==> src/rtl/gpio_in_cond_if.sv <==
// rtl/gpio_in_cond_if.sv - pad/config/event signal bundle for gpio_in_cond
// master drives pads and configuration; slave is the conditioning block.
interface gpio_in_cond_if #(
   parameter int NUM_PINS = 8,
   parameter int DB_CNT_W = 16
);
   logic [NUM_PINS-1:0]   pad_i;
   logic [NUM_PINS-1:0]   db_en_i;
   logic [DB_CNT_W-1:0]   db_period_i;
   logic [2*NUM_PINS-1:0] edge_mode_i;
   logic [NUM_PINS-1:0]   evt_clr_i;
   logic [NUM_PINS-1:0]   pin_o;
   logic [NUM_PINS-1:0]   evt_pulse_o;
   logic [NUM_PINS-1:0]   evt_o;
   logic                  irq_o;

   modport master (
      output pad_i, db_en_i, db_period_i, edge_mode_i, evt_clr_i,
      input  pin_o, evt_pulse_o, evt_o, irq_o
   );

   modport slave (
      input  pad_i, db_en_i, db_period_i, edge_mode_i, evt_clr_i,
      output pin_o, evt_pulse_o, evt_o, irq_o
   );
endinterface

==> src/rtl/gpio_in_cond.sv <==
// rtl/gpio_in_cond.sv - per-pin synchroniser, debouncer, edge detector and sticky events
// Each pin runs its own STABLE/COUNT debounce FSM against the registered output level.
module gpio_in_cond #(
   parameter int NUM_PINS    = 8,
   parameter int SYNC_STAGES = 2,
   parameter int DB_CNT_W    = 16
) (
   input logic           clk,
   input logic           rst,
   gpio_in_cond_if.slave bus
);
   typedef enum logic {STABLE = 1'b0, COUNT = 1'b1} state_e;

   logic [NUM_PINS-1:0] sync_q [SYNC_STAGES];
   logic [NUM_PINS-1:0] sync_s;
   state_e              state_q [NUM_PINS];
   state_e              state_d [NUM_PINS];
   logic [DB_CNT_W-1:0] cnt_q   [NUM_PINS];
   logic [DB_CNT_W-1:0] cnt_d   [NUM_PINS];
   logic [NUM_PINS-1:0] pin_q, pin_d;
   logic [NUM_PINS-1:0] pulse_q, pulse_d;
   logic [NUM_PINS-1:0] evt_q, evt_d;
   logic                period_zero;

   assign sync_s      = sync_q[SYNC_STAGES-1];
   assign period_zero = (bus.db_period_i == '0);

   always_ff @(posedge clk) begin
      if (rst) begin
         for (int s = 0; s < SYNC_STAGES; s++) sync_q[s] <= '0;
      end else begin
         sync_q[0] <= bus.pad_i;
         for (int s = 1; s < SYNC_STAGES; s++) sync_q[s] <= sync_q[s-1];
      end
   end

   always_comb begin
      pin_d   = pin_q;
      pulse_d = '0;
      for (int i = 0; i < NUM_PINS; i++) begin
         state_d[i] = state_q[i];
         cnt_d[i]   = cnt_q[i];
         case (state_q[i])
            STABLE: begin
               if (sync_s[i] != pin_q[i]) begin
                  if (!bus.db_en_i[i] || period_zero) begin
                     pin_d[i] = sync_s[i];
                  end else begin
                     state_d[i] = COUNT;
                     cnt_d[i]   = DB_CNT_W'(1);
                  end
               end
            end
            COUNT: begin
               // Disable and glitch both abandon the count without touching the level.
               if (!bus.db_en_i[i] || (sync_s[i] == pin_q[i])) begin
                  state_d[i] = STABLE;
                  cnt_d[i]   = '0;
               end else if (cnt_q[i] >= bus.db_period_i) begin
                  pin_d[i]   = sync_s[i];
                  state_d[i] = STABLE;
                  cnt_d[i]   = '0;
               end else begin
                  cnt_d[i] = cnt_q[i] + DB_CNT_W'(1);
               end
            end
            default: begin
               state_d[i] = STABLE;
               cnt_d[i]   = '0;
            end
         endcase
         pulse_d[i] = (pin_d[i] & ~pin_q[i] & bus.edge_mode_i[2*i])
                    | (~pin_d[i] & pin_q[i] & bus.edge_mode_i[2*i+1]);
      end
      // A new event outranks a clear issued in the same cycle.
      evt_d = (evt_q & ~bus.evt_clr_i) | pulse_d;
   end

   always_ff @(posedge clk) begin
      if (rst) begin
         for (int i = 0; i < NUM_PINS; i++) begin
            state_q[i] <= STABLE;
            cnt_q[i]   <= '0;
         end
         pin_q   <= '0;
         pulse_q <= '0;
         evt_q   <= '0;
      end else begin
         for (int i = 0; i < NUM_PINS; i++) begin
            state_q[i] <= state_d[i];
            cnt_q[i]   <= cnt_d[i];
         end
         pin_q   <= pin_d;
         pulse_q <= pulse_d;
         evt_q   <= evt_d;
      end
   end

   assign bus.pin_o       = pin_q;
   assign bus.evt_pulse_o = pulse_q;
   assign bus.evt_o       = evt_q;
   assign bus.irq_o       = |evt_q;
endmodule

==> src/flat_wrapper.sv <==
// flat-port wrapper written by rule: the top's interface ports become plain ports
module gpio_in_cond_flat 
#(
   parameter int NUM_PINS    = 8,
   parameter int SYNC_STAGES = 2,
   parameter int DB_CNT_W    = 16
)
  (clk, rst, bus_pad_i, bus_db_en_i, bus_db_period_i, bus_edge_mode_i, bus_evt_clr_i, bus_pin_o, bus_evt_pulse_o, bus_evt_o, bus_irq_o);
  gpio_in_cond_if #(.NUM_PINS(NUM_PINS), .DB_CNT_W(DB_CNT_W)) bus_i ();
  input logic clk;
  input logic rst;
  input wire logic [$bits(bus_i.pad_i)-1:0] bus_pad_i;
  input wire logic [$bits(bus_i.db_en_i)-1:0] bus_db_en_i;
  input wire logic [$bits(bus_i.db_period_i)-1:0] bus_db_period_i;
  input wire logic [$bits(bus_i.edge_mode_i)-1:0] bus_edge_mode_i;
  input wire logic [$bits(bus_i.evt_clr_i)-1:0] bus_evt_clr_i;
  output wire logic [$bits(bus_i.pin_o)-1:0] bus_pin_o;
  output wire logic [$bits(bus_i.evt_pulse_o)-1:0] bus_evt_pulse_o;
  output wire logic [$bits(bus_i.evt_o)-1:0] bus_evt_o;
  output wire logic [$bits(bus_i.irq_o)-1:0] bus_irq_o;
  assign bus_i.pad_i = bus_pad_i;
  assign bus_i.db_en_i = bus_db_en_i;
  assign bus_i.db_period_i = bus_db_period_i;
  assign bus_i.edge_mode_i = bus_edge_mode_i;
  assign bus_i.evt_clr_i = bus_evt_clr_i;
  assign bus_pin_o = bus_i.pin_o;
  assign bus_evt_pulse_o = bus_i.evt_pulse_o;
  assign bus_evt_o = bus_i.evt_o;
  assign bus_irq_o = bus_i.irq_o;
  gpio_in_cond #(.NUM_PINS(NUM_PINS), .SYNC_STAGES(SYNC_STAGES), .DB_CNT_W(DB_CNT_W)) u_core (.clk(clk), .rst(rst), .bus(bus_i));
endmodule
==> config.mk <==
export PLATFORM = ihp-sg13g2
export DESIGN_NAME = gpio_in_cond_flat
export DESIGN_NICKNAME = d
export VERILOG_FILES = /design/src/rtl/gpio_in_cond_if.sv /design/src/rtl/gpio_in_cond.sv /design/src/flat_wrapper.sv
export SDC_FILE = /design/constraint.sdc
export NUM_CORES = 1
export LEC_CHECK = 0
export BUFFER_PORTS_ARGS = -buffer_cell sg13g2_buf_2
export CAP_MARGIN = 20
export CORE_ASPECT_RATIO = 0.75
export CORE_MARGIN = 20
export CORE_UTILIZATION = 45
export CTS_CLUSTER_SIZE = 5
export DETAILED_ROUTE_END_ITERATION = 16
export GPL_TIMING_DRIVEN = 1
export PLACE_DENSITY = 0.71
export SLEW_MARGIN = 20
export SYNTH_ARGS = -nofsm -noshare
export SYNTH_HDL_FRONTEND = slang
export SYNTH_SLANG_ARGS = --single-unit
==> constraint.sdc <==
create_clock -name clk -period 2.4 [get_ports clk]
set_input_delay 0.48 -clock clk [delete_from_list [all_inputs] [get_ports clk]]
set_output_delay 0.48 -clock clk [all_outputs]
set_load 0.05 [all_outputs]
==> flow_summary.json, run 1 <==
{
  "status": "finished with violations",
  "violations_in_the_final_reports": "fanout limit",
  "postSynthAreaPerCell_um2": 14.65,
  "global_route_wire_length_before_repair_um": 65870,
  "data_arrival_critical_path_ns": 2.32,
  "num_vias": 10207,
  "io_buffer_count": 82,
  "post_synth_inst_count": 1437,
  "cap_viol_max_count": 0,
  "post_synth_num_cell_types": 38,
  "tightest_slew_ns": 0.3166,
  "path_max_fanout": 7,
  "post_drt_via_cell_ratio": 5.880,
  "critical_path.top_delay_family": "simple AND/OR/NAND/NOR gates",
  "hold_path_depth": 1,
  "number_of_global_route_vias_before_repair": 10041,
  "primary_ff_master_synth": "dfrbpq_1",
  "ys.warnings.count": 1,
  "slew_headroom_pct": 87.37,
  "synthToLayoutAreaGrowth_pct": 14.44,
  "postCtsHoldBufs": 0,
  "floorplan.initialDensity_pct": 46.57,
  "smallest_hold_slack_ns": 0.2561,
  "cts.repair_timing.setup_buffer_count": 0,
  "power_density_mw_per_mm2": 312.3,
  "clock-sinks": 176,
  "static-leakage-power_nw": 1424,
  "cp.required_ns": 2.65,
  "drt.antenna.violating_nets": 0,
  "avgRoutedWirePerCell_um": 24.31,
  "grt_util_all_layers_pct": 8.344,
  "grt.metal4_usage_pct": 0.1582,
  "ctsRootBufferMaster": "buf_8",
  "final_sum_of_negative_setup_slack_ns": 0,
  "taps": 0,
  "post-route-period-util_pct": 86.16,
  "post_cts_resize_count": 0,
  "setup.worst_path.start_class": "flop",
  "grt.metal3_usage_pct": 13.63,
  "number_of_drc_violations_after_detailed_routing": 0,
  "grt_antenna_before_repair": 0,
  "num-nets-final": 1780,
  "dpl.hpwl_um": 33630,
  "worstSetupPathDepth": 9,
  "ff2ff_setup_slack_ns": 0.33,
  "tritoncts": "done",
  "gp_routability_congestion": 0.4773,
  "total_switching_power_mw": 1.318,
  "gr-total-overflow": 0,
  "setup.worst_path.class": "flop to flop",
  "p_seq_share_pct": 54.1,
  "timing.critical_path.slowest_cell_delay_ns": 0.32,
  "wirelength_um": 42190,
  "final-setup-viol-count": 0,
  "synth.ff_latch_count": 176,
  "cp_slowest_cell": "o21ai_1",
  "die_h_um": 227.3,
  "critical_path_buf_inv_count": 1,
  "yosys_top_cell_area_share_pct": 40.96,
  "layout_min_cycle_time_ns": 2.068,
  "power.switching_fraction_pct": 17.52,
  "die_width_um": 289.7,
  "drive_above_1_share_pct": 9.101,
  "drv_fanout": 1,
  "core_mm2": 0.04520,
  "insertion_delay_ns": 0.38,
  "setup_repair_after_global_routing_missed_its_margin": "false",
  "reg_clk_slew_reported_paths_ns": 0.03,
  "tritoncts.num_buffers": 49,
  "crit_path_end_kind": "flop",
  "maxSlewViolCount": 0,
  "post-route-util_pct": 53.29,
  "fin_skew_ns": 0.006083,
  "power.internal_mw": 6.204,
  "floorplan.die_area_mm2": 0.06586,
  "crit_path_cell_trace": "nor2b_2 > o21ai_1 > o21ai_1 > nand4_1 > buf_1 > nor3_1 > nand2_1 > xor2_1 > nor2_1",
  "antenna-diode-count": 0,
  "detailedRoute.firstPassIterationCount": 4,
  "worstHoldPathType": "flop to flop",
  "top_level_ports": 83,
  "vdd_ir_max_mv": 6.246,
  "yosysSeqAreaShare_pct": 40.96,
  "placement_rows": 48,
  "max-clock-path-buffers": 3,
  "final_hold_viol_count": 0,
  "comb_power_share_pct": 6.4,
  "main_area_contributors_after_synthesis": "dfrbpq_1 41%, nor2_1 5.5%, xnor2_1 4.8%",
  "htree_levels": 5,
  "metal2_usage_pct": 20.34,
  "grt_max_degree": 17,
  "critical_path.most_common_cell": "o21ai_1",
  "initialDrtViolationCount": 515,
  "share_clk_of_total_power_pct": 39.5,
  "grt_most_used_layer": "Metal2",
  "synth_top_area_cell": "dfrbpq_1",
  "syn_area_mm2": 0.02105,
  "rr_worst_depth": 9,
  "fmax_ghz": 0.4836
}
## cells by family (layout without fill, tap and decap cells)
family,count (synthesis),count (layout),share of synthesized area [%]
xor+xnor,134,134,9.241
other cells,1,176,0.03448
compound gates,226,226,11.19
buf+inv,198,322,8.284
flops,176,176,40.96
simple gates,693,693,29.51
mux,9,9,0.7758
## per-stage QoR
step | cell area [µm²] | setup slack (ns) | cells | power (mW)
after floorplan | 22320 | 0.5808 | 1612 | 4.457
after global placement | 22500 | 0.1279 | 1671 | 4.567
after detailed placement | 22500 | 0.06909 | 1671 | 4.577
after CTS | 24090 | 0.3193 | 1736 | 7.559
after global routing | 24090 | 0.1281 | 1736 | 7.749
final | 24090 | 0.3321 | 1736 | 7.524
## per-layer routing
layer	up-vias	routed length, µm
Metal5	-	11
Metal4	2	1724
Metal3	322	18630
Metal2	4492	21830
Metal1	5391	-
## Yosys cell counts, drive strengths merged, types with 34 or more instances
cell type	n
xnor2	70
buf	123
xor2	64
inv	75
o21ai	84
nand2	94
nor2	162
nor3	54
a21oi	67
dfrbpq	176
a221oi	34
nand4	45
nand2b	80
nand3	61
nor2b	92
## worst reg2reg max path, stage by stage (launching register included)
cell      delay (ns)
dfrbpq_1        0.25
nor2b_2         0.16
o21ai_1         0.18
o21ai_1         0.33
nand4_1         0.32
buf_1           0.19
nor3_1          0.23
nand2_1         0.12
xor2_1          0.12
nor2_1          0.06
## cell type report
cell class | count | area (µm²)
sequential | 176 | 8622
tie | 176 | 1277
clock buffer | 49 | 1504
timing repair buffer | 182 | 1511
multi-input combinational | 1062 | 10680
inverter | 75 | 410.1
clock inverter | 16 | 87.09
fill | 2617 | 21110
## placed cells by master (no fill, tap or decap)
cell type and n:
or3_1 1, nand3b_1 14, nor2b_1 91, a21oi_2 1, or4_1 4, nor4_1 26
buf_2 96, tiehi 176, inv_2 1, nor2_1 160, a22oi_1 18, buf_16 16
and4_2 1, or3_2 1, mux2_1 9, and3_1 4, nor2_2 2, nor4_2 2
a21o_1 23, buf_8 34, inv_1 90, buf_1 85, xnor2_1 70, xor2_1 64
a21oi_1 66, nor2b_2 1, a221oi_1 34, o21ai_1 84, nand2b_1 80, nand4_1 45
and4_1 18, nand3_1 61, or2_1 11, nand2_1 94, dfrbpq_1 176, nor3_2 3
and2_1 23, nor3_1 51
## final timing paths
| check | from | end |
|---|---|---|
| max | u_core.bus.pin_o[4] | u_core.cnt_q[1][6] |
| min reg2reg | u_core.sync_q[0][2] | u_core.sync_q[0][10] |
| max reg2reg | u_core.bus.pin_o[4] | u_core.cnt_q[1][6] |
| min | u_core.sync_q[0][2] | u_core.sync_q[0][10] |
## flip-flops by register name (all words and copies together), names as in the netlist
signal / flops
u_core.bus.evt_pulse_o: 8
u_core.sync_q: 16
u_core.bus.evt_o: 8
u_core.cnt_q: 128
u_core.state_q: 8
u_core.bus.pin_o: 8
## power by group through the flow
stage               combinational (mW)  sequential, mW  clock, mW
global route                     0.532            4.07       3.15
floorplan                        0.334            4.12          0
CTS                              0.477            4.07       3.01
finish                           0.482            4.07       2.97
detailed placement               0.474            4.10          0
global placement                 0.465            4.10          0
No activity file was read; power rests on OpenSTA's default activity.
==> run 2: changes to the inputs <==
--- a/config.mk
+++ b/config.mk
@@ -10,10 +10,9 @@
 export CORE_ASPECT_RATIO = 0.75
 export CORE_MARGIN = 20
 export CORE_UTILIZATION = 45
-export CTS_CLUSTER_SIZE = 5
+export CTS_CLUSTER_SIZE = 7
 export DETAILED_ROUTE_END_ITERATION = 16
 export GPL_TIMING_DRIVEN = 1
-export PLACE_DENSITY = 0.71
 export SLEW_MARGIN = 20
 export SYNTH_ARGS = -nofsm -noshare
 export SYNTH_HDL_FRONTEND = slang
==> flow_summary.json, run 2 (synthesis gave the netlist of run 1 again) <==
{
  "status": "finished with violations",
  "violations_in_the_final_reports": "fanout limit",
  "smallest_hold_slack_ns": 0.2480,
  "crit_path_end_kind": "flop",
  "critical_path.top_delay_family": "simple AND/OR/NAND/NOR gates",
  "ff2ff_setup_slack_ns": 0.52,
  "fmax_ghz": 0.5107,
  "floorplan.initialDensity_pct": 46.57,
  "gr-total-overflow": 0,
  "path_max_fanout": 8,
  "reg_clk_slew_reported_paths_ns": 0.03,
  "tritoncts": "done",
  "vdd_ir_max_mv": 10.23,
  "worstHoldPathType": "primary input to flop",
  "final_hold_viol_count": 0,
  "max-clock-path-buffers": 3,
  "drive_above_1_share_pct": 9.722,
  "mostFrequentLayoutCells": "176 x dfrbpq_1, 176 x tiehi, 160 x nor2_1, 98 x buf_2, 94 x nand2_1",
  "power_density_mw_per_mm2": 313.3,
  "ctsRootBufferMaster": "buf_8",
  "post-route-util_pct": 53.38,
  "data_arrival_critical_path_ns": 2.20,
  "taps": 0,
  "rr_worst_depth": 9,
  "total_power_mw": 7.558,
  "tightest_slew_ns": 0.4058,
  "setup.worst_path.class": "primary input to flop",
  "num-nets-final": 1772,
  "wirelength_um": 42910,
  "instance_area_at_placement_mm2": 0.02254,
  "htree_levels": 5,
  "placement_rows": 48,
  "static-leakage-power_nw": 1425,
  "reg2reg_to": "u_core.cnt_q[1][0]",
  "final_sum_of_negative_setup_slack_ns": 0,
  "largest_registers": "u_core.cnt_q x128, u_core.sync_q x16",
  "grt_max_degree": 17,
  "global_route_wire_length_before_repair_um": 66410,
  "synthToLayoutAreaGrowth_pct": 14.63,
  "num_vias": 10157,
  "top_level_ports": 83,
  "number_of_global_route_vias_before_repair": 10034,
  "tritoncts.num_buffers": 49,
  "cts.repair_timing.setup_buffer_count": 0,
  "grt_util_all_layers_pct": 8.522,
  "setup.worst_path.start_class": "primary input",
  "cp_slowest_cell": "nand4_1",
  "post_drt_via_cell_ratio": 5.878,
  "setup_repair_after_global_routing_missed_its_margin": "false",
  "core_mm2": 0.04520,
  "initialDrtViolationCount": 475,
  "top_register": "u_core.cnt_q",
  "n_fill_cell": 2598,
  "maxSlewViolCount": 0,
  "gp_routability_congestion": 0.4799,
  "postCtsHoldBufs": 0,
  "antenna-diode-count": 0,
  "timing.critical_path.slowest_cell_delay_ns": 0.35,
  "number_of_drc_violations_after_detailed_routing": 0,
  "detailedRoute.firstPassIterationCount": 5,
  "avgRoutedWirePerCell_um": 24.83,
  "worstReg2RegStart": "u_core.cnt_q[1][10]",
  "critPathLaunch": "bus_db_period_i[0]",
  "clock-sinks": 176,
  "die_width_um": 289.7,
  "post-route-period-util_pct": 81.58,
  "layout_min_cycle_time_ns": 1.958,
  "final_cell_area_mm2": 0.02413,
  "insertion_delay_ns": 0.38,
  "slew_headroom_pct": 83.82,
  "io_buffer_count": 82,
  "crit_path_cell_trace": "buf_2 > nor4_1 > nand4_1 > buf_8 > a21o_1 > and4_1 > and4_1 > nand4_1 > nand2_1 > a221oi_1",
  "post_cts_resize_count": 0,
  "hold_path_depth": 2,
  "dpl.hpwl_um": 34170,
  "cap_viol_max_count": 0,
  "fin_skew_ns": 0.009186,
  "final-setup-viol-count": 0,
  "largest_register_ffs": 128,
  "drt.antenna.violating_nets": 0,
  "worst_hold_startpoint": "rst",
  "floorplan.die_area_mm2": 0.06586,
  "whs_endpoint": "u_core.sync_q[0][8]",
  "grt_antenna_before_repair": 0,
  "cp.required_ns": 2.64,
  "die_h_um": 227.3,
  "critical_path_buf_inv_count": 2,
  "drv_fanout": 1
}
[run 2: cell count changes in the layout (fill, tap and decap cells not counted), sizes merged]
cell / previous run / this run
buf: 231 / 223
[run 2: layer usage]
| layer | track usage [%] | wire length (µm) |
|---|---|---|
| Metal5 | 0.06730 | 130 |
| Metal4 | 0.03954 | 1264 |
| Metal2 | 20.55 | 22290 |
| Metal3 | 14.12 | 19220 |
[run 2: worst max path at each step]
stage               slack (ns)                  end  cells after the start
floorplan                 0.58  u_core.cnt_q[0][30]                     11
detailed placement        0.04  u_core.cnt_q[1][14]                     11
CTS                       0.44  u_core.cnt_q[1][14]                     11
global route              0.32  u_core.cnt_q[1][14]                     11
global placement          0.05  u_core.cnt_q[1][11]                     11
finish                    0.44  u_core.cnt_q[1][61]                     10
[run 2: worst register-to-register path, delay by kind of cell (launching register included)]
kind | cells | stage delay, ns
simple gates | 3 | 0.61
flops | 1 | 0.28
compound gates | 5 | 0.71
buf+inv | 1 | 0.16
[run 2: layout make-up]
cell class / instances / area (µm²) / area share [%]
clock buffers: 49 / 1504 / 6.234
tie cells: 176 / 1277 / 5.294
multi-input cells: 1062 / 10680 / 44.25
repair buffers: 174 / 1551 / 6.430
clock inverters: 16 / 87.09 / 0.3610
flip-flops and latches: 176 / 8622 / 35.73
inverters: 75 / 410.1 / 1.700
[run 2: per-stage QoR]
| stage | cells | setup slack, ns |
|---|---|---|
| finish | 1728 | 0.4420 |
| detailed placement | 1663 | 0.03854 |
| global route | 1728 | 0.3165 |
| floorplan | 1612 | 0.5808 |
| CTS | 1728 | 0.4389 |
| global placement | 1663 | 0.05001 |
[run 2: power breakdown]
group	switching [mW]	total (mW)	internal [mW]
Clock	1.00	3.00	2.00
Combinational	0.311	0.489	0.178
Sequential	0.0337	4.07	4.03
Total	1.35	7.56	6.21
==> run 3: changes to the inputs <==
--- a/config.mk
+++ b/config.mk
@@ -13,6 +13,7 @@
 export CTS_CLUSTER_SIZE = 7
 export DETAILED_ROUTE_END_ITERATION = 16
 export GPL_TIMING_DRIVEN = 1
+export PLACE_DENSITY = 0.66
 export SLEW_MARGIN = 20
 export SYNTH_ARGS = -nofsm -noshare
 export SYNTH_HDL_FRONTEND = slang
==> constraint.sdc (replaced) <==
create_clock -name clk -period 1.8 [get_ports clk]
set_input_delay 0.36 -clock clk [delete_from_list [all_inputs] [get_ports clk]]
set_output_delay 0.36 -clock clk [all_outputs]
set_load 0.05 [all_outputs]
==> flow_summary.json, run 3 (synthesis gave the netlist of run 1 again) <==
{
  "placement_rows": 48,
  "total_power_mw": 10.13,
  "hold_path_depth": 2,
  "number_of_global_route_vias_before_repair": 10379,
  "die_width_um": 289.7,
  "static-leakage-power_nw": 1352,
  "post-route-util_pct": 56.69,
  "data_arrival_critical_path_ns": 1.92,
  "comb_power_share_pct": 7.3,
  "tightest_slew_ns": 0.3858,
  "insertion_delay_ns": 0.38,
  "num_vias": 10643,
  "fin_cells": 1891,
  "num-nets-final": 1935,
  "floorplan.die_area_mm2": 0.06586,
  "crit_path_end_kind": "flop",
  "largest_register_ffs": 128,
  "grt.metal3_usage_pct": 13.67,
  "core_mm2": 0.04520,
  "taps": 0,
  "layout_commonest_cell": "buf_1",
  "power_density_mw_per_mm2": 395.4,
  "htree_levels": 5,
  "maxSlewViolCount": 0,
  "final_critical_path_setup_slack_ns": 0.1277,
  "metal2_usage_pct": 21.58,
  "layout_min_cycle_time_ns": 1.672,
  "tritoncts.num_buffers": 49,
  "die_h_um": 227.3,
  "mostFrequentLayoutCells": "182 x buf_1, 176 x tiehi, 174 x dfrbpq_1, 160 x nor2_1, 122 x buf_2",
  "fin_skew_ns": 0.005822,
  "gr-total-overflow": 0,
  "total_switching_power_mw": 1.787,
  "worst_hold_startpoint": "bus_pad_i[5]",
  "synthToLayoutAreaGrowth_pct": 21.74,
  "gp_routability_congestion": 0.4719,
  "drt.antenna.violating_nets": 0,
  "clock-sinks": 176,
  "drive_above_1_share_pct": 11.69,
  "final_hold_viol_count": 0,
  "grt_most_used_layer": "Metal2",
  "power.switching_fraction_pct": 17.64,
  "p_seq_share_pct": 53.5,
  "postCtsHoldBufs": 0,
  "worstReg2RegStart": "u_core.bus.pin_o[1]",
  "n_fill_cell": 2508,
  "grt.metal4_usage_pct": 0,
  "setup.worst_path.start_class": "flop",
  "number_of_drc_violations_after_detailed_routing": 0,
  "drv_fanout": 1,
  "tritoncts": "done",
  "whs_endpoint": "u_core.sync_q[0][5]",
  "top_level_ports": 83,
  "ff2ff_setup_slack_ns": 0.13,
  "violations_in_the_final_reports": "fanout limit",
  "max-clock-path-buffers": 3,
  "slew_headroom_pct": 84.61,
  "floorplan.initialDensity_pct": 46.57,
  "share_clk_of_total_power_pct": 39.2,
  "cap_viol_max_count": 0,
  "avgRoutedWirePerCell_um": 22.95,
  "detailedRoute.firstPassIterationCount": 5,
  "wirelength_um": 43400,
  "post-place-ws_ns": -0.3098,
  "dp_cells": 1814,
  "post_drt_via_cell_ratio": 5.628,
  "path_max_fanout": 5,
  "status": "finished with violations",
  "post-route-period-util_pct": 92.91,
  "reg2reg_to": "u_core.cnt_q[0][31]",
  "grt_max_degree": 17,
  "largest_registers": "u_core.cnt_q x128, u_core.sync_q x16",
  "grt_antenna_before_repair": 0,
  "global_route_wire_length_before_repair_um": 67440,
  "fmax_ghz": 0.5980,
  "final_sum_of_negative_setup_slack_ns": 0,
  "final-setup-viol-count": 0,
  "antenna-diode-count": 0,
  "power.internal_mw": 8.344,
  "initialDrtViolationCount": 491,
  "setup.worst_path.class": "flop to flop",
  "dpl.hpwl_um": 34690,
  "ctsRootBufferMaster": "buf_8",
  "reg_clk_slew_reported_paths_ns": 0.03,
  "top_register": "u_core.cnt_q",
  "vdd_ir_max_mv": 7.571,
  "cp.required_ns": 2.05,
  "worstHoldPathType": "primary input to flop",
  "grt_util_all_layers_pct": 8.593,
  "io_buffer_count": 82,
  "rr_worst_depth": 10
}
==> run 3: worst max-delay path by stage <==
stage	end	cells after the start	slack (ns)	startpoint
after floorplan	u_core.cnt_q[1][61]	12	0.1	u_core.bus.pin_o[7]
after global placement	u_core.bus.evt_o[6]	11	-0.26	bus_db_period_i[15]
after detailed placement	u_core.cnt_q[1][31]	10	-0.31	bus_db_period_i[8]
after CTS	u_core.cnt_q[1][31]	8	0.05	u_core.sync_q[0][13]
after global routing	u_core.bus.evt_o[0]	10	-0.02	u_core.cnt_q[0][5]
final	u_core.cnt_q[0][31]	10	0.13	u_core.bus.pin_o[1]
==> run 3: layout make-up <==
class	count	area (µm²)	share of cell area (%)
Inverter	75	410.1	1.600
Sequential cell	176	8626	33.66
Clock inverter	16	87.09	0.3399
Multi-Input combinational cell	1062	10700	41.76
Timing Repair Buffer	337	3019	11.78
Clock buffer	49	1504	5.870
Tie cell	176	1277	4.985
==> run 3: power groups by stage <==
stage	Combinational [mW]	Clock, mW	Sequential [mW]
after floorplan	0.445	0	5.50
after global placement	0.712	0	5.46
after detailed placement	0.723	0	5.47
after CTS	0.726	4.04	5.42
after global routing	0.809	4.23	5.42
final	0.736	3.98	5.42
==> run 3: critical path: stages (launching register included) <==
cell and delay, ns:
dfrbpq_1 0.22, nor2b_1 0.16, o21ai_1 0.12, o21ai_1 0.14
nand4_1 0.21, buf_1 0.12, nor3_2 0.14, and4_1 0.21
buf_1 0.08, a21oi_1 0.06, nor3_1 0.07
==> run 3: per-layer routing <==
layer | routed length [µm] | part of all wire, %
Metal3 | 18750 | 43
Metal4 | 1275 | 2.9
Metal5 | 18 | 0.041
Metal2 | 23360 | 54
==> run 3: what timing repair did <==
| item | 4_1_cts | 5_1_grt |
|---|---|---|
| hold endpoints to repair | 0 | 0 |
| gates resized for setup | 0 | 8 |
| endpoints found under the setup margin | 0 | 62 |
| setup buffers | 0 | 12 |
==> run 3: per-stage QoR <==
stage / hold WS [ns] / instance area [µm²]
2_1_floorplan: 0.2464 / 22320
3_3_place_gp: 0.2484 / 23890
3_5_place_dp: 0.2501 / 23890
4_1_cts: 0.09980 / 25480
5_1_grt: 0.08679 / 25620
6_report: 0.1335 / 25620
